[config.mk]
export PLATFORM = asap7
export DESIGN_NAME = vend_dispense_ctrl_flat
export DESIGN_NICKNAME = d
export VERILOG_FILES = /design/src/rtl/vend_pkg.sv /design/src/rtl/vend_dispense_ctrl_if.sv /design/src/rtl/vend_timeout_cnt.sv /design/src/rtl/vend_dispense_ctrl.sv /design/src/flat_wrapper.sv
export SDC_FILE = /design/constraint.sdc
export NUM_CORES = 1
export LEC_CHECK = 0
export ABC_AREA = 1
export BUFFER_PORTS_ARGS = -buffer_cell BUFx2_ASAP7_75t_R
export CAP_MARGIN = 10
export CORE_MARGIN = 1.5
export CORE_UTILIZATION = 31
export CORNER = WC
export CTS_CLUSTER_DIAMETER = 50
export CTS_CLUSTER_SIZE = 12
export DETAILED_ROUTE_END_ITERATION = 10
export MAX_ROUTING_LAYER = M5
export PLACE_DENSITY = 0.46
export SETUP_SLACK_MARGIN = 5.0
export SLEW_MARGIN = 20
export SYNTH_ARGS = -nofsm -noshare
export SYNTH_HDL_FRONTEND = slang
export SYNTH_HIERARCHICAL = 1
export SYNTH_MINIMUM_KEEP_SIZE = 0
export SYNTH_SLANG_ARGS = --single-unit
[constraint.sdc]
# times in ps, capacitances in fF
create_clock -name sys_clk -period 2360 [get_ports sys_clk]
set_input_delay 354 -clock sys_clk [delete_from_list [all_inputs] [get_ports sys_clk]]
set_output_delay 354 -clock sys_clk [all_outputs]
set_load 10 [all_outputs]
[src/rtl/vend_pkg.sv]
// Shared definitions for the vending machine: vend codes published by the coin
// FSM, its one-hot state constants, and the dispense sequencer state encoding.
package vend_pkg;

    localparam int COIN_STATE_W = 7;
    localparam int ERR_W        = 3;

    // Vend code carried in coin_state[6:5]
    localparam logic [1:0] VEND_NONE     = 2'b00;
    localparam logic [1:0] VEND_COLA     = 2'b01;
    localparam logic [1:0] VEND_COLA_CHG = 2'b10;
    localparam logic [1:0] VEND_ILLEGAL  = 2'b11;

    // Coin accumulation FSM one-hot states, coin_state[4:0]
    localparam logic [4:0] COIN_ST_IDLE = 5'b00001;
    localparam logic [4:0] COIN_ST_5C   = 5'b00010;
    localparam logic [4:0] COIN_ST_10C  = 5'b00100;
    localparam logic [4:0] COIN_ST_15C  = 5'b01000;
    localparam logic [4:0] COIN_ST_20C  = 5'b10000;

    // Bit positions inside err_flags
    localparam int ERR_ILLEGAL = 2;
    localparam int ERR_OVERRUN = 1;
    localparam int ERR_TIMEOUT = 0;

    // Dispense sequencer states, one-hot
    typedef enum logic [5:0] {
        ST_IDLE     = 6'b000001,
        ST_COLA_ON  = 6'b000010,
        ST_COLA_GAP = 6'b000100,
        ST_CHG_ON   = 6'b001000,
        ST_CHG_GAP  = 6'b010000,
        ST_FAULT    = 6'b100000
    } disp_state_e;

    function automatic int max_int(input int a, input int b);
        return (a > b) ? a : b;
    endfunction

endpackage

[src/rtl/vend_dispense_ctrl_if.sv]
// Signal bundle between the coin FSM / actuators and the dispense sequencer.
interface vend_dispense_ctrl_if;
    import vend_pkg::*;

    logic [COIN_STATE_W-1:0] coin_state;
    logic                    cola_done;
    logic                    change_done;
    logic                    fault_clr;
    logic                    po_cola_motor;
    logic                    po_change_motor;
    logic                    coin_inhibit;
    logic                    fault;
    logic [ERR_W-1:0]        err_flags;

    modport master (
        output coin_state, cola_done, change_done, fault_clr,
        input  po_cola_motor, po_change_motor, coin_inhibit, fault, err_flags
    );

    modport slave (
        input  coin_state, cola_done, change_done, fault_clr,
        output po_cola_motor, po_change_motor, coin_inhibit, fault, err_flags
    );

endinterface

[src/rtl/vend_timeout_cnt.sv]
// Cycle timer shared by the actuator-on and settle states. It saturates at the
// terminal value instead of wrapping; the owner clears it on each state change.
module vend_timeout_cnt #(
    parameter int WIDTH = 8
) (
    input  logic             sys_clk,
    input  logic             sys_rst_n,
    input  logic             clr,
    input  logic             en,
    input  logic [WIDTH-1:0] tc_val,
    output logic             tc
);

    logic [WIDTH-1:0] count;

    assign tc = (count == tc_val);

    // Count up while enabled, hold at terminal count, clear on request
    always_ff @(posedge sys_clk or negedge sys_rst_n) begin
        if (!sys_rst_n) begin
            count <= '0;
        end else if (clr) begin
            count <= '0;
        end else if (en && !tc) begin
            count <= count + WIDTH'(1);
        end
    end

endmodule

[src/rtl/vend_dispense_ctrl.sv]
// Dispense sequencer: on each new vend event runs the cola motor, then the
// change ejector when owed, with done handshakes, timeouts and settle gaps.
// Inhibits coins while busy or faulted and keeps sticky error flags.
module vend_dispense_ctrl
    import vend_pkg::*;
#(
    parameter int MOTOR_TIMEOUT = 100_000_000,
    parameter int SETTLE_CYC    = 5_000_000
) (
    input logic                 sys_clk,
    input logic                 sys_rst_n,
    vend_dispense_ctrl_if.slave bus
);

    localparam int TMR_W = $clog2(max_int(MOTOR_TIMEOUT, SETTLE_CYC));
    localparam logic [TMR_W-1:0] ON_TC  = TMR_W'(MOTOR_TIMEOUT - 1);
    localparam logic [TMR_W-1:0] GAP_TC = TMR_W'(SETTLE_CYC - 1);

    disp_state_e      state;
    disp_state_e      state_nxt;
    logic [1:0]       prev_code;
    logic             armed;
    logic             chg_pend;
    logic             chg_pend_nxt;
    logic [ERR_W-1:0] err_q;
    logic [ERR_W-1:0] err_nxt;
    logic [1:0]       coin_code;
    logic             trig;
    logic             timeout_set;
    logic             tmr_en;
    logic             tmr_clr;
    logic             tmr_tc;
    logic [TMR_W-1:0] tmr_tc_val;

    assign coin_code = bus.coin_state[6:5];

    // armed masks the first cycle after reset so prev_code reloads from the
    // live code first; a code held through reset is not taken as a new vend
    assign trig = armed && (prev_code == VEND_NONE) && (coin_code != VEND_NONE);

    vend_timeout_cnt #(
        .WIDTH (TMR_W)
    ) u_timer (
        .sys_clk   (sys_clk),
        .sys_rst_n (sys_rst_n),
        .clr       (tmr_clr),
        .en        (tmr_en),
        .tc_val    (tmr_tc_val),
        .tc        (tmr_tc)
    );

    // Next-state, timer control and error flag update
    always_comb begin
        state_nxt    = state;
        chg_pend_nxt = chg_pend;
        tmr_en       = 1'b0;
        tmr_tc_val   = GAP_TC;
        timeout_set  = 1'b0;
        case (state)
            ST_IDLE: begin
                if (trig && (coin_code == VEND_COLA || coin_code == VEND_COLA_CHG)) begin
                    state_nxt    = ST_COLA_ON;
                    chg_pend_nxt = (coin_code == VEND_COLA_CHG);
                end
            end
            ST_COLA_ON: begin
                tmr_en     = 1'b1;
                tmr_tc_val = ON_TC;
                if (bus.cola_done) begin
                    state_nxt = ST_COLA_GAP;
                end else if (tmr_tc) begin
                    state_nxt   = ST_FAULT;
                    timeout_set = 1'b1;
                end
            end
            ST_COLA_GAP: begin
                tmr_en = 1'b1;
                if (tmr_tc) begin
                    state_nxt = chg_pend ? ST_CHG_ON : ST_IDLE;
                end
            end
            ST_CHG_ON: begin
                tmr_en     = 1'b1;
                tmr_tc_val = ON_TC;
                if (bus.change_done) begin
                    state_nxt = ST_CHG_GAP;
                end else if (tmr_tc) begin
                    state_nxt   = ST_FAULT;
                    timeout_set = 1'b1;
                end
            end
            ST_CHG_GAP: begin
                tmr_en = 1'b1;
                if (tmr_tc) begin
                    state_nxt    = ST_IDLE;
                    chg_pend_nxt = 1'b0;
                end
            end
            ST_FAULT: begin
                if (bus.fault_clr) begin
                    state_nxt = ST_IDLE;
                end
            end
            default: begin
                state_nxt = ST_IDLE;
            end
        endcase

        tmr_clr = (state_nxt != state);

        err_nxt = bus.fault_clr ? '0 : err_q;
        if (trig && coin_code == VEND_ILLEGAL) begin
            err_nxt[ERR_ILLEGAL] = 1'b1;
        end
        if (trig && state != ST_IDLE) begin
            err_nxt[ERR_OVERRUN] = 1'b1;
        end
        if (timeout_set) begin
            err_nxt[ERR_TIMEOUT] = 1'b1;
        end
    end

    // State, edge detector, pending-change and error flag registers
    always_ff @(posedge sys_clk or negedge sys_rst_n) begin
        if (!sys_rst_n) begin
            state     <= ST_IDLE;
            prev_code <= VEND_NONE;
            armed     <= 1'b0;
            chg_pend  <= 1'b0;
            err_q     <= '0;
        end else begin
            state     <= state_nxt;
            prev_code <= coin_code;
            armed     <= 1'b1;
            chg_pend  <= chg_pend_nxt;
            err_q     <= err_nxt;
        end
    end

    // Registered outputs decoded from the next state so they align with it
    always_ff @(posedge sys_clk or negedge sys_rst_n) begin
        if (!sys_rst_n) begin
            bus.po_cola_motor   <= 1'b0;
            bus.po_change_motor <= 1'b0;
            bus.fault           <= 1'b0;
            bus.coin_inhibit    <= 1'b0;
            bus.err_flags       <= '0;
        end else begin
            bus.po_cola_motor   <= (state_nxt == ST_COLA_ON);
            bus.po_change_motor <= (state_nxt == ST_CHG_ON);
            bus.fault           <= (state_nxt == ST_FAULT);
            bus.coin_inhibit    <= (state_nxt != ST_IDLE) || (state_nxt == ST_FAULT);
            bus.err_flags       <= err_nxt;
        end
    end

endmodule

[src/flat_wrapper.sv]
// flat-port wrapper written by rule: the top's interface ports become plain ports
module vend_dispense_ctrl_flat import vend_pkg::*;
#(
    parameter int MOTOR_TIMEOUT = 100_000_000,
    parameter int SETTLE_CYC    = 5_000_000
)
  (sys_clk, sys_rst_n, bus_coin_state, bus_cola_done, bus_change_done, bus_fault_clr, bus_po_cola_motor, bus_po_change_motor, bus_coin_inhibit, bus_fault, bus_err_flags);
  vend_dispense_ctrl_if bus_i ();
  input logic sys_clk;
  input logic sys_rst_n;
  input wire logic [$bits(bus_i.coin_state)-1:0] bus_coin_state;
  input wire logic [$bits(bus_i.cola_done)-1:0] bus_cola_done;
  input wire logic [$bits(bus_i.change_done)-1:0] bus_change_done;
  input wire logic [$bits(bus_i.fault_clr)-1:0] bus_fault_clr;
  output wire logic [$bits(bus_i.po_cola_motor)-1:0] bus_po_cola_motor;
  output wire logic [$bits(bus_i.po_change_motor)-1:0] bus_po_change_motor;
  output wire logic [$bits(bus_i.coin_inhibit)-1:0] bus_coin_inhibit;
  output wire logic [$bits(bus_i.fault)-1:0] bus_fault;
  output wire logic [$bits(bus_i.err_flags)-1:0] bus_err_flags;
  assign bus_i.coin_state = bus_coin_state;
  assign bus_i.cola_done = bus_cola_done;
  assign bus_i.change_done = bus_change_done;
  assign bus_i.fault_clr = bus_fault_clr;
  assign bus_po_cola_motor = bus_i.po_cola_motor;
  assign bus_po_change_motor = bus_i.po_change_motor;
  assign bus_coin_inhibit = bus_i.coin_inhibit;
  assign bus_fault = bus_i.fault;
  assign bus_err_flags = bus_i.err_flags;
  vend_dispense_ctrl #(.MOTOR_TIMEOUT(MOTOR_TIMEOUT), .SETTLE_CYC(SETTLE_CYC)) u_core (.sys_clk(sys_clk), .sys_rst_n(sys_rst_n), .bus(bus_i));
endmodule
[asap7_excerpts/config.mk]
# Excerpt of asap7/config.mk
# The design's config.mk overrides what is set with ?=.
export DONT_USE_CELLS          = *x1p*_ASAP7* *xp*_ASAP7*
export DONT_USE_CELLS          += SDF* ICG*
export IO_PLACER_H             ?= M4
export IO_PLACER_V             ?= M5
export PLACE_DENSITY ?= 0.60
export MIN_ROUTING_LAYER       ?= M2
export MIN_CLK_ROUTING_LAYER   ?= M4
export MAX_ROUTING_LAYER       ?= M7
[asap7_excerpts/tech.lef]
# Excerpt of asap7/lef/asap7_tech_1x_201209.lef
LAYER M2
  TYPE ROUTING ;
  DIRECTION HORIZONTAL ;
  WIDTH 0.018 ;
  PITCH 0.045 0.036 ;
END M2
LAYER M3
  TYPE ROUTING ;
  DIRECTION VERTICAL ;
  PITCH 0.036 ;
  WIDTH 0.018 ;
END M3
LAYER M4
  TYPE ROUTING ;
  DIRECTION HORIZONTAL ;
  PITCH 0.048 ;
  WIDTH 0.024 ;
END M4
LAYER M5
  TYPE ROUTING ;
  DIRECTION VERTICAL ;
  PITCH 0.048 ;
  WIDTH 0.024 ;
END M5
LAYER M6
  TYPE ROUTING ;
  DIRECTION HORIZONTAL ;
  PITCH 0.064 ;
  WIDTH 0.032 ;
END M6
LAYER M7
  TYPE ROUTING ;
  DIRECTION VERTICAL ;
  PITCH 0.064 ;
  WIDTH 0.032 ;
  TYPE ROUTING ;
  DIRECTION VERTICAL ;
END M7
# Excerpt of asap7/lef/asap7sc7p5t_28_R_1x_220121a.lef
SITE asap7sc7p5t
  CLASS CORE ;
  SIZE 0.054 BY 0.270 ;
END asap7sc7p5t
[asap7_excerpts/setRC.tcl]
# Excerpt of asap7/setRC.tcl
# Resistance in kohm and capacitance in fF, per um of wire. Final timing uses extracted values instead.
set_layer_rc -layer M2 -resistance 4.62311E-02 -capacitance 1.84542E-01
set_layer_rc -layer M3 -resistance 3.63251E-02 -capacitance 1.53955E-01
set_layer_rc -layer M4 -resistance 2.03083E-02 -capacitance 1.89434E-01
set_layer_rc -layer M5 -resistance 1.93005E-02 -capacitance 1.71593E-01
set_layer_rc -layer M6 -resistance 1.18619E-02 -capacitance 1.76146E-01
set_layer_rc -layer M7 -resistance 1.25311E-02 -capacitance 1.47030E-01
set_wire_rc -signal -resistance 3.23151E-02 -capacitance 1.73323E-01
set_wire_rc -clock -resistance 5.13971E-02 -capacitance 1.44549E-01
[asap7_excerpts/cells.lib]
/* An excerpt, not the whole library; the values are those that the flow read. Cells: for some kinds
   of gate, the type with the most instances after synthesis of run 1. Some cells of the worst setup
   path after synthesis of run 1 are included. Delay tables are given for some arcs of that path.
   Further tables are examples, with their first few index points only. All files have the units and
   conditions of the first. Other cells, attributes and tables are omitted. */
/* asap7/lib/NLDM/asap7sc7p5t_INVBUF_RVT_SS_nldm_220122.lib.gz */
library (asap7sc7p5t_INVBUF_RVT_SS_nldm_211120) {
  delay_model : table_lookup;
  capacitive_load_unit (1,ff);
  leakage_power_unit : "1pW";
  time_unit : "1ps";
  voltage_unit : "1V";
  nom_temperature : 100;
  nom_voltage : 0.63;
  operating_conditions (PVT_0P63V_100C) {
    process : 1;
    temperature : 100;
    voltage : 0.63;
  }
  lu_table_template (delay_template_7x7_x1) {
    variable_1 : input_net_transition;
    variable_2 : total_output_net_capacitance;
  }
  cell (INVx1_ASAP7_75t_R) {
    area : 0.04374;
    leakage_power () {
      value : 707.158;
    }
    pin (Y) {
      direction : output;
      function : "!A";
    }
    pin (A) {
      direction : input;
      capacitance : 0.578766;
      rise_capacitance : 0.578766;
      fall_capacitance : 0.578112;
    }
  }
  cell (INVx2_ASAP7_75t_R) {
    area : 0.05832;
    pin (Y) {
      direction : output;
      function : "!A";
      timing () {
        related_pin : "A";
        timing_sense : negative_unate;
        timing_type : combinational;
        cell_rise (delay_template_7x7_x1) {
          index_1 ("5, 10, 20, 40, 80, 160, 320");
          index_2 ("1.44, 2.88, 5.76, 11.52, 23.04, 46.08, 92.16");
          values ( \
            "9.24584, 13.9292, 23.2217, 41.7422, 78.5059, 152.194, 299.513", \
            "10.9434, 15.7006, 24.985, 43.476, 80.2601, 153.899, 301.223", \
            "14.43, 19.3887, 28.6687, 47.0249, 83.9176, 157.628, 304.745", \
            "19.1038, 26.0429, 36.1645, 54.5015, 91.3986, 164.954, 312.827", \
            "25.2373, 34.8508, 49.1032, 69.9361, 106.631, 179.957, 326.987", \
            "33.0349, 46.119, 65.9546, 95.3076, 137.415, 210.504, 357.275", \
            "42.7588, 60.8245, 88.3944, 128.872, 187.182, 271.311, 419" \
          );
        }
      }
    }
    pin (A) {
      direction : input;
      capacitance : 1.10936;
      rise_capacitance : 1.10936;
      fall_capacitance : 1.10765;
    }
  }
}
/* asap7/lib/NLDM/asap7sc7p5t_OA_RVT_SS_nldm_211120.lib.gz */
library (asap7sc7p5t_OA_RVT_SS_nldm_211120) {
  cell (OAI21x1_ASAP7_75t_R) {
    area : 0.11664;
    leakage_power () {
      value : 1909.21;
    }
    pin (Y) {
      direction : output;
      function : "(!A1 * !A2) + (!B)";
    }
    pin (A1) {
      direction : input;
      capacitance : 1.02824;
      rise_capacitance : 1.02824;
      fall_capacitance : 1.01848;
    }
    pin (A2) {
      direction : input;
      capacitance : 0.874367;
      rise_capacitance : 0.874367;
      fall_capacitance : 0.872499;
    }
    pin (B) {
      direction : input;
      capacitance : 1.16756;
      rise_capacitance : 1.16664;
      fall_capacitance : 1.16756;
    }
  }
}
/* asap7/lib/NLDM/asap7sc7p5t_SEQ_RVT_SS_nldm_220123.lib */
library (asap7sc7p5t_SEQ_RVT_SS_nldm_220123) {
  power_lut_template (passive_power_template_7x1) {
    variable_1 : input_transition_time;
  }
  cell (DFFASRHQNx1_ASAP7_75t_R) {
    area : 0.37908;
    leakage_power () {
      value : 4004.39;
    }
    pin (QN) {
      direction : output;
      function : "IQN";
    }
    pin (CLK) {
      direction : input;
      capacitance : 0.433982;
      rise_capacitance : 0.433982;
      fall_capacitance : 0.433396;
      internal_power () {
        when : "(!D * !RESETN * !SETN * !QN)";
        rise_power (passive_power_template_7x1) {
          index_1 ("5, 10, 20");
          values ( \
            "0.212268, 0.210696, 0.208206" \
          );
        }
      }
    }
    pin (D) {
      direction : input;
      capacitance : 0.527811;
      rise_capacitance : 0.527811;
      fall_capacitance : 0.521693;
    }
    pin (RESETN) {
      direction : input;
      capacitance : 0.704025;
      rise_capacitance : 0.704025;
      fall_capacitance : 0.701066;
    }
    pin (SETN) {
      direction : input;
      capacitance : 1.02641;
      rise_capacitance : 1.02641;
      fall_capacitance : 1.0259;
    }
    ff (IQN,IQNN) {
      clear : "!SETN";
      clocked_on : "CLK";
      next_state : "!D";
      preset : "!RESETN";
    }
  }
}
/* asap7/lib/NLDM/asap7sc7p5t_SIMPLE_RVT_SS_nldm_211120.lib.gz */
library (asap7sc7p5t_SIMPLE_RVT_SS_nldm_211120) {
  lu_table_template (delay_template_7x7_x1) {
    variable_1 : input_net_transition;
    variable_2 : total_output_net_capacitance;
  }
  power_lut_template (power_template_7x7_x1) {
    variable_1 : input_transition_time;
    variable_2 : total_output_net_capacitance;
  }
  cell (NAND2x1_ASAP7_75t_R) {
    area : 0.08748;
    leakage_power () {
      value : 1019.9;
    }
    pin (Y) {
      direction : output;
      function : "(!A) + (!B)";
      internal_power () {
        related_pin : "B";
        rise_power (power_template_7x7_x1) {
          index_1 ("5, 10, 20");
          index_2 ("0.72, 1.44, 2.88");
          values ( \
            "0.154834, 0.159677, 0.1632", \
            "0.148475, 0.154539, 0.158739", \
            "0.143537, 0.146808, 0.152931" \
          );
        }
      }
    }
    pin (A) {
      direction : input;
      capacitance : 0.924899;
      rise_capacitance : 0.924899;
      fall_capacitance : 0.89242;
    }
    pin (B) {
      direction : input;
      capacitance : 0.924444;
      rise_capacitance : 0.924352;
      fall_capacitance : 0.924444;
    }
  }
  cell (NOR2x1_ASAP7_75t_R) {
    area : 0.08748;
    leakage_power () {
      value : 1352.53;
    }
    pin (Y) {
      direction : output;
      function : "(!A * !B)";
    }
    pin (A) {
      direction : input;
      capacitance : 0.940205;
      rise_capacitance : 0.913092;
      fall_capacitance : 0.940205;
    }
    pin (B) {
      direction : input;
      capacitance : 0.955654;
      rise_capacitance : 0.955654;
      fall_capacitance : 0.953931;
    }
  }
  cell (OR4x1_ASAP7_75t_R) {
    area : 0.10206;
    pin (Y) {
      direction : output;
      function : "(A) + (B) + (C) + (D)";
      timing () {
        related_pin : "B";
        timing_sense : positive_unate;
        timing_type : combinational;
        cell_fall (delay_template_7x7_x1) {
          index_1 ("5, 10, 20, 40, 80, 160, 320");
          index_2 ("0.72, 1.44, 2.88, 5.76, 11.52, 23.04, 46.08");
          values ( \
            "53.5933, 59.8954, 70.001, 86.7188, 116.28, 172.637, 284.142", \
            "54.46, 60.7786, 70.8689, 87.5914, 117.189, 173.514, 285.011", \
            "56.2461, 62.5703, 72.6589, 89.3761, 118.943, 175.312, 286.807", \
            "60.2463, 66.5584, 76.6712, 93.4106, 122.963, 179.326, 290.829", \
            "68.0551, 74.5163, 84.7357, 101.497, 131.176, 187.468, 298.966", \
            "79.5323, 86.1476, 96.8014, 114.194, 144.554, 201.183, 312.567", \
            "98.5122, 105.698, 116.668, 134.674, 165.344, 222.549, 334.694" \
          );
        }
      }
    }
    pin (A) {
      direction : input;
      capacitance : 0.553988;
      rise_capacitance : 0.553988;
      fall_capacitance : 0.55117;
    }
    pin (B) {
      direction : input;
      capacitance : 0.50988;
      rise_capacitance : 0.503481;
      fall_capacitance : 0.50988;
    }
    pin (C) {
      direction : input;
      capacitance : 0.505853;
      rise_capacitance : 0.497947;
      fall_capacitance : 0.505853;
    }
    pin (D) {
      direction : input;
      capacitance : 0.524946;
      rise_capacitance : 0.515291;
      fall_capacitance : 0.524946;
    }
  }
}
# Yosys cells after proc, flatten, opt, wreduce, memory -nomap -nowiden
# Index checks and enable logic that the tools add are counted.
dict set report word_totals {
  register_bits 44
  latch_bits 0
  ramBits 0
  mem_bits_ro 0
  in_bits 12
  output_inout_bits 7
  wordCells 74
  memories 0
}
dict set report op_classes {
  add_sub_neg 1
  mul 0
  div 0
  n_lt_le_gt_ge 0
  eq_ne 18
  shift 0
  mux 24
  bitwise_logic 0
  reduce_logical 19
}
# op n
set ops {}
lappend ops {{$mux 27} 3}
lappend ops {{$mux 6} 7}
lappend ops {{$pmux 6 s6} 1}
lappend ops {{$add 27x1->27 const B} 1}
lappend ops {{$eq 27x27->1} 1}
lappend ops {{$eq 6x2->1 const B} 2}
lappend ops {{$eq 6x4->1 const B} 2}
lappend ops {{$eq 6x6->1 const B} 2}
lappend ops {{$ne 6x1->1 const B} 2}
lappend ops {{$reduce_bool 2->1} 6}
lappend ops {{$mux 1} 9}
lappend ops {{$eq 6x1->1 const B} 1}
lappend ops {{$eq 6x3->1 const B} 1}
lappend ops {{$eq 6x5->1 const B} 1}
lappend ops {{$logic_and 1x1->1} 6}
lappend ops {{$ne 6x6->1} 1}
lappend ops {{$eq 2x2->1 const B} 2}
lappend ops {{$mux 4} 1}
lappend ops {{$pmux 1 s2} 2}
lappend ops {{$reduce_or 4->1} 1}
lappend ops {{$mux 3} 1}
lappend ops {{$reduce_and 3->1} 1}
lappend ops {{$eq 2x1->1 const B} 1}
lappend ops {{$logic_not 2->1} 1}
lappend ops {{5 further kinds} 6}

# Longest topological paths before layout
# Gate-level depths: netlist of run 1.
dict set report depth {
  ltp_word 9
  ltp_mapped 25
}

# Hierarchy
# Netlist of run 1, hierarchy kept.
# mod n_inst cells_each area_each_um2 seq_area_each_um2
set by_module_without_submodules {}
lappend by_module_without_submodules {vend_timeout_cnt 1 367 48.216 10.235}
lappend by_module_without_submodules {vend_dispense_ctrl 1 113 14.944 5.307}

# Worst setup path after synthesis of run 1
# Ideal clock, no wire load.
dict set report synth_timing {
  path_type {register to register}
  from {register, netlist name u_core/bus.po_change_motor}
  to {register u_core.u_timer.count[21]}
  t_arrival_ps 1129.6
  t_required_ps 2320.4
  setup_slack_ps 1190.8
  stages_incl_launch_ff 25
  n_path_buf 2
  synth_period_minus_slack_ps 1169.2
  path_cell_list {DFFASRHQNx1 -> INVx3 -> AND2x2 -> NAND2x2 -> AND2x4 -> INVx1 -> XNOR2x2 -> OR4x1 -> OR4x1 -> NOR2x1 -> INVx2 -> OR2x2 -> NAND3x1 -> AOI21x1 -> NOR2x1 -> NAND2x2 -> NOR2x1 -> OAI21x1 -> BUFx2 -> INVx2 -> BUFx2 -> OAI21x1 -> NOR2x1 -> OAI21x1 -> OAI21x1}
}
# item line
set synth_rtl {}
lappend synth_rtl {{end signal, assigned} vend_timeout_cnt.sv:25} ;# count <= count + WIDTH'(1);
lappend synth_rtl {{end, declared} vend_timeout_cnt.sv:14} ;# logic [WIDTH-1:0] count;

# Worst setup path in the final report of run 1
dict set report layout_timing {
  from {register u_core.state[0]}
  to {register u_core.u_timer.count[17]}
}
dict set report layout_via {
  elab_chain_cells 9
  elab_cells_between_ends 24
  classes_between {eq/ne (8); mux (11); reduce/logical (5)}
}
# item line
set layout_rtl {}
lappend layout_rtl {{start, declared} vend_dispense_ctrl.sv:19} ;# disp_state_e state;
lappend layout_rtl {{start signal, assigned} vend_dispense_ctrl.sv:132} ;# state <= state_nxt;
lappend layout_rtl {{$eq 6x2->1 / $eq 6x4->1 (equally long branches)} vend_dispense_ctrl.sv:59} ;# case (state)
lappend layout_rtl {{$reduce_or 2->1 (no source line) *} -}
lappend layout_rtl {{$mux 27 *} vend_dispense_ctrl.sv:59}
lappend layout_rtl {{via u_core.tmr_tc_val[11]} vend_dispense_ctrl.sv:33} ;# logic [TMR_W-1:0] tmr_tc_val;
lappend layout_rtl {{$eq 27x27->1 *} vend_timeout_cnt.sv:16} ;# assign tc = (count == tc_val);
lappend layout_rtl {{via u_core.tmr_tc} vend_dispense_ctrl.sv:32} ;# logic tmr_tc;
lappend layout_rtl {{$mux 6} {vend_dispense_ctrl.sv:71, vend_dispense_ctrl.sv:87}}
lappend layout_rtl {{$mux 6 (on tied branches)} {vend_dispense_ctrl.sv:85, vend_dispense_ctrl.sv:69}}
lappend layout_rtl {{$pmux 6 s6 *} vend_dispense_ctrl.sv:59}
lappend layout_rtl {{$ne 6x6->1 *} vend_dispense_ctrl.sv:109} ;# tmr_clr = (state_nxt != state);
lappend layout_rtl {{via u_core.tmr_clr} vend_dispense_ctrl.sv:31} ;# logic tmr_clr;
lappend layout_rtl {{$mux 27 / $reduce_bool 2->1 (equally long branches)} -}
# Mark *: on every way through the listed nets, which the timed path passes. The rest lies on a longest branch.
# A chain may end at the register's enable or synchronous reset.

# Cells and area after synthesis of run 1, for the excerpt's cell types
# lib_cell n area_um2
set synth_cell_usage {}
lappend synth_cell_usage {NAND2x1 76 6.648}
lappend synth_cell_usage {NOR2x1 63 5.511}
lappend synth_cell_usage {INVx1 50 2.187}
lappend synth_cell_usage {DFFASRHQNx1 41 15.542}
lappend synth_cell_usage {OAI21x1 40 4.666}
lappend synth_cell_usage {INVx2 6 0.350}
lappend synth_cell_usage {OR4x1 4 0.408}
lappend synth_cell_usage {{other types (27)} 200 27.848}
lappend synth_cell_usage {total 480 63.161}

# Worst setup path after synthesis of run 1, arc by arc
# Ideal clock, no wire load.
dict set report synth_launch {
  path_type {register to register}
  launch_clock_arrival_ps 0.0
}
# lib_cell pins edges in_slew_ps fanout load_fF arc_delay_ps t_out_ps
set synth_arcs {}
lappend synth_arcs {DFFASRHQNx1 {CLK -> QN} {rise -> fall} 0.0 3 4.72 115.1 115.1}
lappend synth_arcs {INVx3 {A -> Y} {fall -> rise} 77.3 3 11.45 55.8 170.9}
lappend synth_arcs {AND2x2 {B -> Y} {rise -> rise} 70.1 1 1.79 47.5 218.5}
lappend synth_arcs {NAND2x2 {A -> Y} {rise -> fall} 22.7 5 4.11 21.3 239.8}
lappend synth_arcs {AND2x4 {B -> Y} {fall -> fall} 30.3 11 10.46 47.1 286.8}
lappend synth_arcs {INVx1 {A -> Y} {fall -> rise} 33.3 19 17.24 125.9 412.8}
lappend synth_arcs {XNOR2x2 {B -> Y} {rise -> fall} 246.8 3 2.29 93.2 506.0}
lappend synth_arcs {OR4x1 {B -> Y} {fall -> fall} 27.2 1 0.51 55.8 561.8}
lappend synth_arcs {OR4x1 {B -> Y} {fall -> fall} 20.2 1 0.95 58.3 620.1}
lappend synth_arcs {NOR2x1 {B -> Y} {fall -> rise} 24.9 5 4.37 41.7 661.8}
lappend synth_arcs {INVx2 {A -> Y} {rise -> fall} 68.8 5 3.81 32.5 694.3}
lappend synth_arcs {OR2x2 {B -> Y} {fall -> fall} 34.6 3 2.96 48.8 743.1}
lappend synth_arcs {NAND3x1 {C -> Y} {fall -> rise} 25.4 1 0.89 28.9 772.0}
lappend synth_arcs {AOI21x1 {A2 -> Y} {rise -> fall} 33.4 1 0.94 18.5 790.4}
lappend synth_arcs {NOR2x1 {A -> Y} {fall -> rise} 23.4 2 2.80 32.8 823.2}
lappend synth_arcs {NAND2x2 {B -> Y} {rise -> fall} 47.3 3 2.05 21.0 844.2}
lappend synth_arcs {NOR2x1 {B -> Y} {fall -> rise} 23.2 1 1.03 19.3 863.5}
lappend synth_arcs {OAI21x1 {A1 -> Y} {rise -> fall} 25.3 1 0.51 14.3 877.8}
lappend synth_arcs {BUFx2 {A -> Y} {fall -> fall} 17.9 8 6.86 47.5 925.3}
lappend synth_arcs {INVx2 {A -> Y} {fall -> rise} 40.8 8 8.54 45.3 970.6}
lappend synth_arcs {BUFx2 {A -> Y} {rise -> rise} 66.5 10 10.07 72.6 1043.2}
lappend synth_arcs {OAI21x1 {B -> Y} {rise -> fall} 77.0 1 0.94 29.2 1072.4}
lappend synth_arcs {NOR2x1 {A -> Y} {fall -> rise} 31.4 1 1.17 23.9 1096.3}
lappend synth_arcs {OAI21x1 {B -> Y} {rise -> fall} 27.3 1 1.17 20.4 1116.7}
lappend synth_arcs {OAI21x1 {B -> Y} {fall -> rise} 22.9 1 0.53 12.9 1129.6}
dict set report synth_capture {
  t_arrival_ps 1129.6
  t_required_ps 2320.4
  setup_slack_ps 1190.8
}

==> flow_summary.yaml, run 1 <==
setup_path:
  critPathBufInv: 6
  reg2reg_slack_ps: 989
  end_kind: "register"
  arrival_ps: 1447
  crit_path_cell_trace: "INVx2, NOR2x1, NAND2x2, AND2x4, INVx1, BUFx2, XNOR2x2, OR4x1, OR4x1, NOR2x1, INVx2, OR2x2, NAND3x1, AOI21x1, NOR2x1, AOI21x1, OAI21x1, INVx2, BUFx2, NAND2x1, OAI21x1"
  crit_family: "simple AND/OR/NAND/NOR gates"
  slowest_stage: "DFFASRHQNx1"
  worstSetupPathType: "reg -> reg"
  slowest_delay_ps: 138
  path_max_fanout: 21
  crit_required_ps: 2436
  critPathLaunchType: "register"
cells_and_area:
  layout-drive-gt1-share: 0.235
  n_antenna_cell: 0
  fin_nets: 565
  layout_commonest_cell: "NAND2x1"
  mostFrequentLayoutCells: "NAND2x1 (76), NOR2x1 (63), TIEHIx1 (58), INVx1 (50), DFFASRHQNx1 (41)"
  syn2layout_area_growth_pct: 8.75
  fillers: 1046
clocking:
  hold_buffers: 0
  cts.clk_slew.worst_paths_ps: 37
  clockRootBuffer: "BUFx4"
  postCtsSetupRepairBufs: 0
  ctsResizeCount: 0
  clk_path_buf_depth: 2
  cts_tree: "done"
  cts_made_buffers: 5
  cts.sinks: 41
  htree_levels: 2
  clk_latency_ps: 84
timing:
  tns_ps: 0
  rsz0062_at_grt: "no"
  holdWs_ps: 99.8
  layout_min_cycle_time_ps: 1371
  skew_ps: 5.99
  tightest_slew_ps: 227
  max_slew_margin: 0.291
  finalHoldViolCount: 0
  fmax_ghz: 0.729
  fin_crit_sh: 0.581
  setup-violations-final: 0
  drv_slew: 0
logic_synthesis:
  yosysUniqueCellTypes: 34
  syn_avg_cell_area_um2: 0.132
  syn-cell-area_um2: 63.2
  ys_async_sr_fraction: 1.00
  yosys_warnings: 34
  synth-main-ff-cell: "DFFASRHQNx1"
  syn_inst: 480
  synth_seq_cells: 41
  ys_seq_area_frac: 0.246
floorplan:
  start_util: 0.316
  design.portCount: 19
  fp.dieW_um: 17.3
  die_y_um: 17.3
  design.die.area_um2: 298
  rows: 52
  core-area_um2: 200
routing:
  top_layer: "M5"
  vias_per_cell: 5.92
  m2Wirelength_um: 544
  drtAntennaViolNets: 0
  firstDrtPassIters: 3
  m4_wirelength_um: 40
  drt_iter0_drc: 46
  num_vias: 3889
  wl_mm: 1.22
  avgRoutedWirePerCell_um: 1.86
  wl_m3_um: 611
  drc_errors: 0
pwr:
  comb_power_share: 0.537
  peakVddDrop_uv: 252
  clockPowerShare: 0.213
  switching_share: 0.517
  netSwitchingPower_uw: 23.9
  pwr-share-seq: 0.249
  p_leak_uw: 0.734
  p_per_area_nw_per_um2: 672
  intPower_uw: 21.6
min_path:
  hold_path.class: "reg -> reg"
global_routing:
  grt_pass1_wl_mm: 1.96
  grt_max_degree: 23
  grt_pass1_vias: 3654
  overflow: 0
  grt_usage: 0.0670
placement:
  gp_congestion: 0.584
  dp_hpwl_um: 967
  io_buffers: 13
run_status:
  outcome: "finished clean"
flow_run:
  drv_cap: 0
-- state kept, by name, indices dropped and copies added (netlist names) --
name,flops
u_core/armed,1
u_core/bus.coin_inhibit,1
u_core/u_timer/count,27
u_core/bus.fault,1
u_core/bus.po_change_motor,1
u_core/bus.po_cola_motor,1
u_core/prev_code,2
u_core/state,3
u_core/bus.err_flags,3
u_core/chg_pend,1
-- synthesized netlist by cell type (3+ instances only) --
cell type	n	area [um2]
BUFx6f	7	1.02
XNOR2x2	23	3.69
INVx2	6	0.350
NOR2x1	63	5.51
INVx1	50	2.19
OR4x1	4	0.408
AO21x1	9	0.787
OR3x1	5	0.437
OA21x2	3	0.306
XNOR2x1	4	0.700
NOR3x1	8	1.28
BUFx12f	5	1.31
AOI21x1	22	2.57
AND3x1	6	0.525
BUFx2	4	0.292
OAI21x1	40	4.67
NAND3x1	26	4.17
NAND2x2	17	2.48
NAND2x1	76	6.65
DFFASRHQNx1	41	15.5
XOR2x2	32	5.13
AND2x2	9	0.787
NOR2x2	5	0.729
-- final cells by class --
class / instances / area, um2 / share of cell area
Inverter: 58 / 2.68 / 0.0391
Sequential cell: 41 / 15.5 / 0.226
Timing Repair Buffer: 21 / 1.79 / 0.0261
Tap cell: 104 / 3.03 / 0.0442
Multi-Input combinational cell: 360 / 42.0 / 0.611
Clock buffer: 7 / 0.758 / 0.0110
Tie cell: 66 / 2.89 / 0.0420
-- per-stage QoR --
| stage | area (um2) | utilization | instances | setup WS [ps] | total power (uW) |
|---|---|---|---|---|---|
| finish | 68.7 | 0.343 | 657 | 989 | 46.1 |
| global route | 68.7 | 0.343 | 657 | 926 | 48.5 |
| CTS | 68.7 | 0.343 | 657 | 977 | 47.0 |
| detailed placement | 67.9 | 0.339 | 650 | 986 | 37.0 |
| global placement | 67.5 | 0.337 | 648 | 983 | 36.8 |
| floorplan | 65.9 | - | 543 | 1191 | 35.7 |
-- power groups by stage --
stage	clock network (uW)	logic [uW]	registers, uW
finish	9.85	24.8	11.5
detailed placement	0	25.2	11.8
global placement	0	25.0	11.8
global route	10.7	26.2	11.6
floorplan	0	24.1	11.6
CTS	10.2	25.2	11.5
-- routing by layer --
layer / vias up / global-route usage
M5: 0 / 0.0118
M7: - / -
M2: 2213 / 0.123
M3: 91 / 0.104
M4: 15 / 0.0106
M1: 1570 / -
M6: 0 / -
-- logic make-up after synthesis --
| logic type | count (synthesis) | synth area share |
|---|---|---|
| AO/OA/AOI/OAI | 77 | 0.138 |
| XOR/XNOR | 59 | 0.151 |
| buffers and inverters | 76 | 0.0870 |
| flip-flops | 41 | 0.246 |
| other | 3 | 0.00208 |
| AND/OR/NAND/NOR | 224 | 0.376 |
-- worst paths after layout --
check / end / startpoint / cells after the start
setup / recovery: u_core/u_timer/count[17]$_DFFE_PN0P_ / u_core/state[0]$_DFF_PN1_ / 21
hold / removal: u_core/bus.err_flags[1]$_DFFE_PN0P_ / u_core/bus.err_flags[1]$_DFFE_PN0P_ / 2
setup reg to reg: u_core/u_timer/count[17]$_DFFE_PN0P_ / u_core/state[0]$_DFF_PN1_ / 21
hold reg to reg: u_core/bus.err_flags[1]$_DFFE_PN0P_ / u_core/bus.err_flags[1]$_DFFE_PN0P_ / 2
max in group asynchronous: u_core/u_timer/count[6]$_DFFE_PN0P_ / sys_rst_n / 2
min in group asynchronous: u_core/u_timer/count[3]$_DFFE_PN0P_ / sys_rst_n / 1
-- worst min-delay path, stage by stage (launching register included) --
cell and delay (ps):
DFFASRHQNx1 82, INVx1 15, AO32x1 30
Power figures use the tool's default switching activity.
==> inputs of run 2 (changes only) <==
--- a/config.mk
+++ b/config.mk
@@ -5,7 +5,7 @@
 export SDC_FILE = /design/constraint.sdc
 export NUM_CORES = 1
 export LEC_CHECK = 0
-export ABC_AREA = 1
+export ABC_AREA = 0
 export BUFFER_PORTS_ARGS = -buffer_cell BUFx2_ASAP7_75t_R
 export CAP_MARGIN = 10
 export CORE_MARGIN = 1.5
@@ -15,7 +15,7 @@
 export CTS_CLUSTER_SIZE = 12
 export DETAILED_ROUTE_END_ITERATION = 10
 export MAX_ROUTING_LAYER = M5
-export PLACE_DENSITY = 0.46
+export PLACE_DENSITY = 0.48
 export SETUP_SLACK_MARGIN = 5.0
 export SLEW_MARGIN = 20
 export SYNTH_ARGS = -nofsm -noshare
==> constraint.sdc (replaced) <==
# times in ps, capacitances in fF
create_clock -name sys_clk -period 1250 [get_ports sys_clk]
set_input_delay 187.5 -clock sys_clk [delete_from_list [all_inputs] [get_ports sys_clk]]
set_output_delay 187.5 -clock sys_clk [all_outputs]
set_load 10 [all_outputs]
==> run 2 against run 1 <==
  * Worst setup slack got worse by 810 ps
  * Routed wire length decreased by 35%
  * Combinational power decreased by 6%
  * Sequential share of layout area increased by 11 points
  * Via count decreased by 30%
  * Die area decreased by 29%
  * Register-to-register slack got worse by 810 ps
  * First-iteration DRC count decreased by 33%
  * Maximum frequency increased by 28%
  * Synthesized cell count decreased by 38%
  * Flip-flop and latch count unchanged
  * Critical endpoint is now u_core/u_timer/count[26]$_DFFE_PN0P_
  * Highest routed layer unchanged
==> flow_summary.yaml, run 2 <==
min_path:
  worstHoldStart: "u_core/bus.err_flags[2]$_DFFE_PN0P_"
  min_to: "u_core/bus.err_flags[2]$_DFFE_PN0P_"
  hold_path_depth: 2
  hold_path.class: "reg -> reg"
routing:
  m2Wirelength_um: 342
  wl_um: 790
  firstDrtPassIters: 3
  avgRoutedWirePerCell_um: 1.82
  drtAntennaViolNets: 0
  wl_m3_um: 397
  m4_wirelength_um: 33
  drt_iter0_drc: 31
  vias_per_cell: 6.30
  num_vias: 2736
  drc_errors: 0
floorplan:
  start_util: 0.318
  die_y_um: 14.6
  design.portCount: 19
  fp.dieW_um: 14.6
  core-area_um2: 131
  rows: 42
  design.die.area_um2: 213
setup_path:
  reg2reg_slack_ps: 179
  arrival_ps: 1126
  crit_required_ps: 1305
  critPathLaunchType: "register"
  reg2reg_depth: 17
  end_kind: "register"
  path_max_fanout: 16
  r2r_end: "u_core/u_timer/count[26]$_DFFE_PN0P_"
  r2r-start: "u_core/state[0]$_DFF_PN1_"
  worstSetupPathType: "reg -> reg"
clocking:
  cts.sinks: 41
  htree_levels: 2
  postCtsSetupRepairBufs: 0
  clockRootBuffer: "BUFx4"
  clk_path_buf_depth: 2
  cts_tree: "done"
  cts.clk_slew.worst_paths_ps: 35
  clk_latency_ps: 83
  ctsResizeCount: 0
  hold_buffers: 0
  cts_made_buffers: 5
logic_synthesis:
  synthMostInstantiatedCell: "DFFASRHQNx1"
  synth_area_leader_cell: "DFFASRHQNx1"
  syn_avg_cell_area_um2: 0.141
  ys_async_sr_fraction: 1.00
  syn-cell-area_um2: 41.7
  synth_top_area_frac: 0.372
  synth-main-ff-cell: "DFFASRHQNx1"
  ys_top_cells_by_area: "DFFASRHQNx1 (37%), XOR2x2 (11%), AND3x1 (4.6%), INVx1 (4.0%), AO21x1 (3.4%)"
  yosys_warnings: 34
  synth_seq_cells: 41
  yosysUniqueCellTypes: 42
  syn_inst: 296
  synth_commonest_cells: "DFFASRHQNx1 (41), INVx1 (38), XOR2x2 (28)"
  ys_seq_area_frac: 0.372
cells_and_area:
  fin_nets: 362
  top_register: "u_core/u_timer/count"
  n_antenna_cell: 0
  mostFrequentLayoutCells: "TIEHIx1 (51), DFFASRHQNx1 (41), INVx1 (38), XOR2x2 (28), AND3x1 (22)"
  reg_top3: "u_core/u_timer/count (27), u_core/bus.err_flags (3), u_core/state (3)"
  fillers: 693
  largest_reg_flops: 27
  layout-drive-gt1-share: 0.271
  syn2layout_area_growth_pct: 11.7
  final_cells: 434
  layout_commonest_cell: "TIEHIx1"
global_routing:
  grt_pass1_vias: 2685
  grt_max_degree: 32
  grt_pass1_wl_mm: 1.29
  busiest_layer: "M2"
  m2_usage: 0.104
  overflow: 0
  grt_usage: 0.0624
  use_m4: 0.0173
  use_m3: 0.0985
pwr:
  p_leak_uw: 0.470
  peakVddDrop_uv: 546
  p_per_area_nw_per_um2: 1350
timing:
  fin_crit_sh: 0.856
  drv_slew: 0
  finalHoldViolCount: 0
  layout_min_cycle_time_ps: 1071
  tightest_slew_ps: 206
  setup-violations-final: 0
  max_slew_margin: 0.355
  tns_ps: 0
  fmax_ghz: 0.934
  rsz0062_at_grt: "no"
  skew_ps: 5.25
placement:
  dp_hpwl_um: 597
  dp_cells: 427
  io_buffers: 13
  gp_congestion: 0.506
flow_run:
  drv_cap: 0
run_status:
  outcome: "finished clean"
==> run 2: worst max-delay path by stage <==
stage / from / to
floorplan: u_core/bus.po_cola_motor$_DFF_PN0_ / u_core/u_timer/count[26]$_DFFE_PN0P_
global placement: u_core/state[0]$_DFF_PN1_ / u_core/u_timer/count[26]$_DFFE_PN0P_
detailed placement: u_core/state[0]$_DFF_PN1_ / u_core/u_timer/count[26]$_DFFE_PN0P_
CTS: u_core/state[0]$_DFF_PN1_ / u_core/u_timer/count[26]$_DFFE_PN0P_
global route: u_core/state[0]$_DFF_PN1_ / u_core/u_timer/count[26]$_DFFE_PN0P_
finish: u_core/state[0]$_DFF_PN1_ / u_core/u_timer/count[26]$_DFFE_PN0P_
==> run 2: cell type report <==
class                      instances  area (um2)  area share
timing repair buffer              17        1.24      0.0266
inverter                          39        1.72      0.0369
clock buffer                       7       0.758      0.0163
multi-input combinational        191        22.5       0.483
tie                               55        2.41      0.0516
tap                               84        2.45      0.0525
sequential                        41        15.5       0.333
==> run 2: per-layer routing <==
metal | part of all wire | up-vias
M1 | - | 1072
M2 | 0.43 | 1587
M3 | 0.50 | 63
M4 | 0.042 | 14
M5 | 0.019 | 0
M6 | 0 | 0
M7 | 0 | -
==> run 2: kinds of logic (layout without fill, tap and decap cells) <==
group / Yosys count / after routing / synth area share
simple gates: 99 / 99 / 0.230
buf+inv: 61 / 63 / 0.0853
other cells: 3 / 55 / 0.00314
flops: 41 / 41 / 0.372
xor+xnor: 32 / 32 / 0.124
compound gates: 60 / 60 / 0.185
==> run 2: metrics by stage <==
| step | hold slack [ps] | area [um2] | worst slack [ps] | utilization | total power (uW) |
|---|---|---|---|---|---|
| after floorplan | 95.3 | 44.0 | 141 | - | 43.0 |
| after global placement | 99.4 | 45.9 | 184 | 0.350 | 45.3 |
| after detailed placement | 100 | 45.9 | 188 | 0.350 | 45.4 |
| after CTS | 100 | 46.6 | 180 | 0.356 | 63.8 |
| after global routing | 104 | 46.6 | 134 | 0.356 | 66.0 |
| final | 101 | 46.6 | 179 | 0.356 | 62.9 |
==> run 2: report_power, final <==
part / total, uW / leakage, uW / switching [uW] / internal, uW
clock: 18.2 / 0.0125 / 9.81 / 8.37
combinational: 23.3 / 0.380 / 15.0 / 7.86
sequential: 21.4 / 0.0774 / 1.48 / 19.9
total: 62.9 / 0.470 / 26.3 / 36.1
==> run 2: worst max-delay path, stage by stage, from the launching register on <==
cell         delay [ps]
DFFASRHQNx1         141
AND4x2               77
AND3x1               56
OR2x2                45
BUFx2                61
XOR2x2               47
AND4x1               50
AND4x1               52
NAND2x1              33
INVx1                52
INVx1                46
NAND2x1              24
AO221x1              66
XNOR2x1              21
OR4x1                66
INVx1                82
BUFx2                71
AND3x2               45
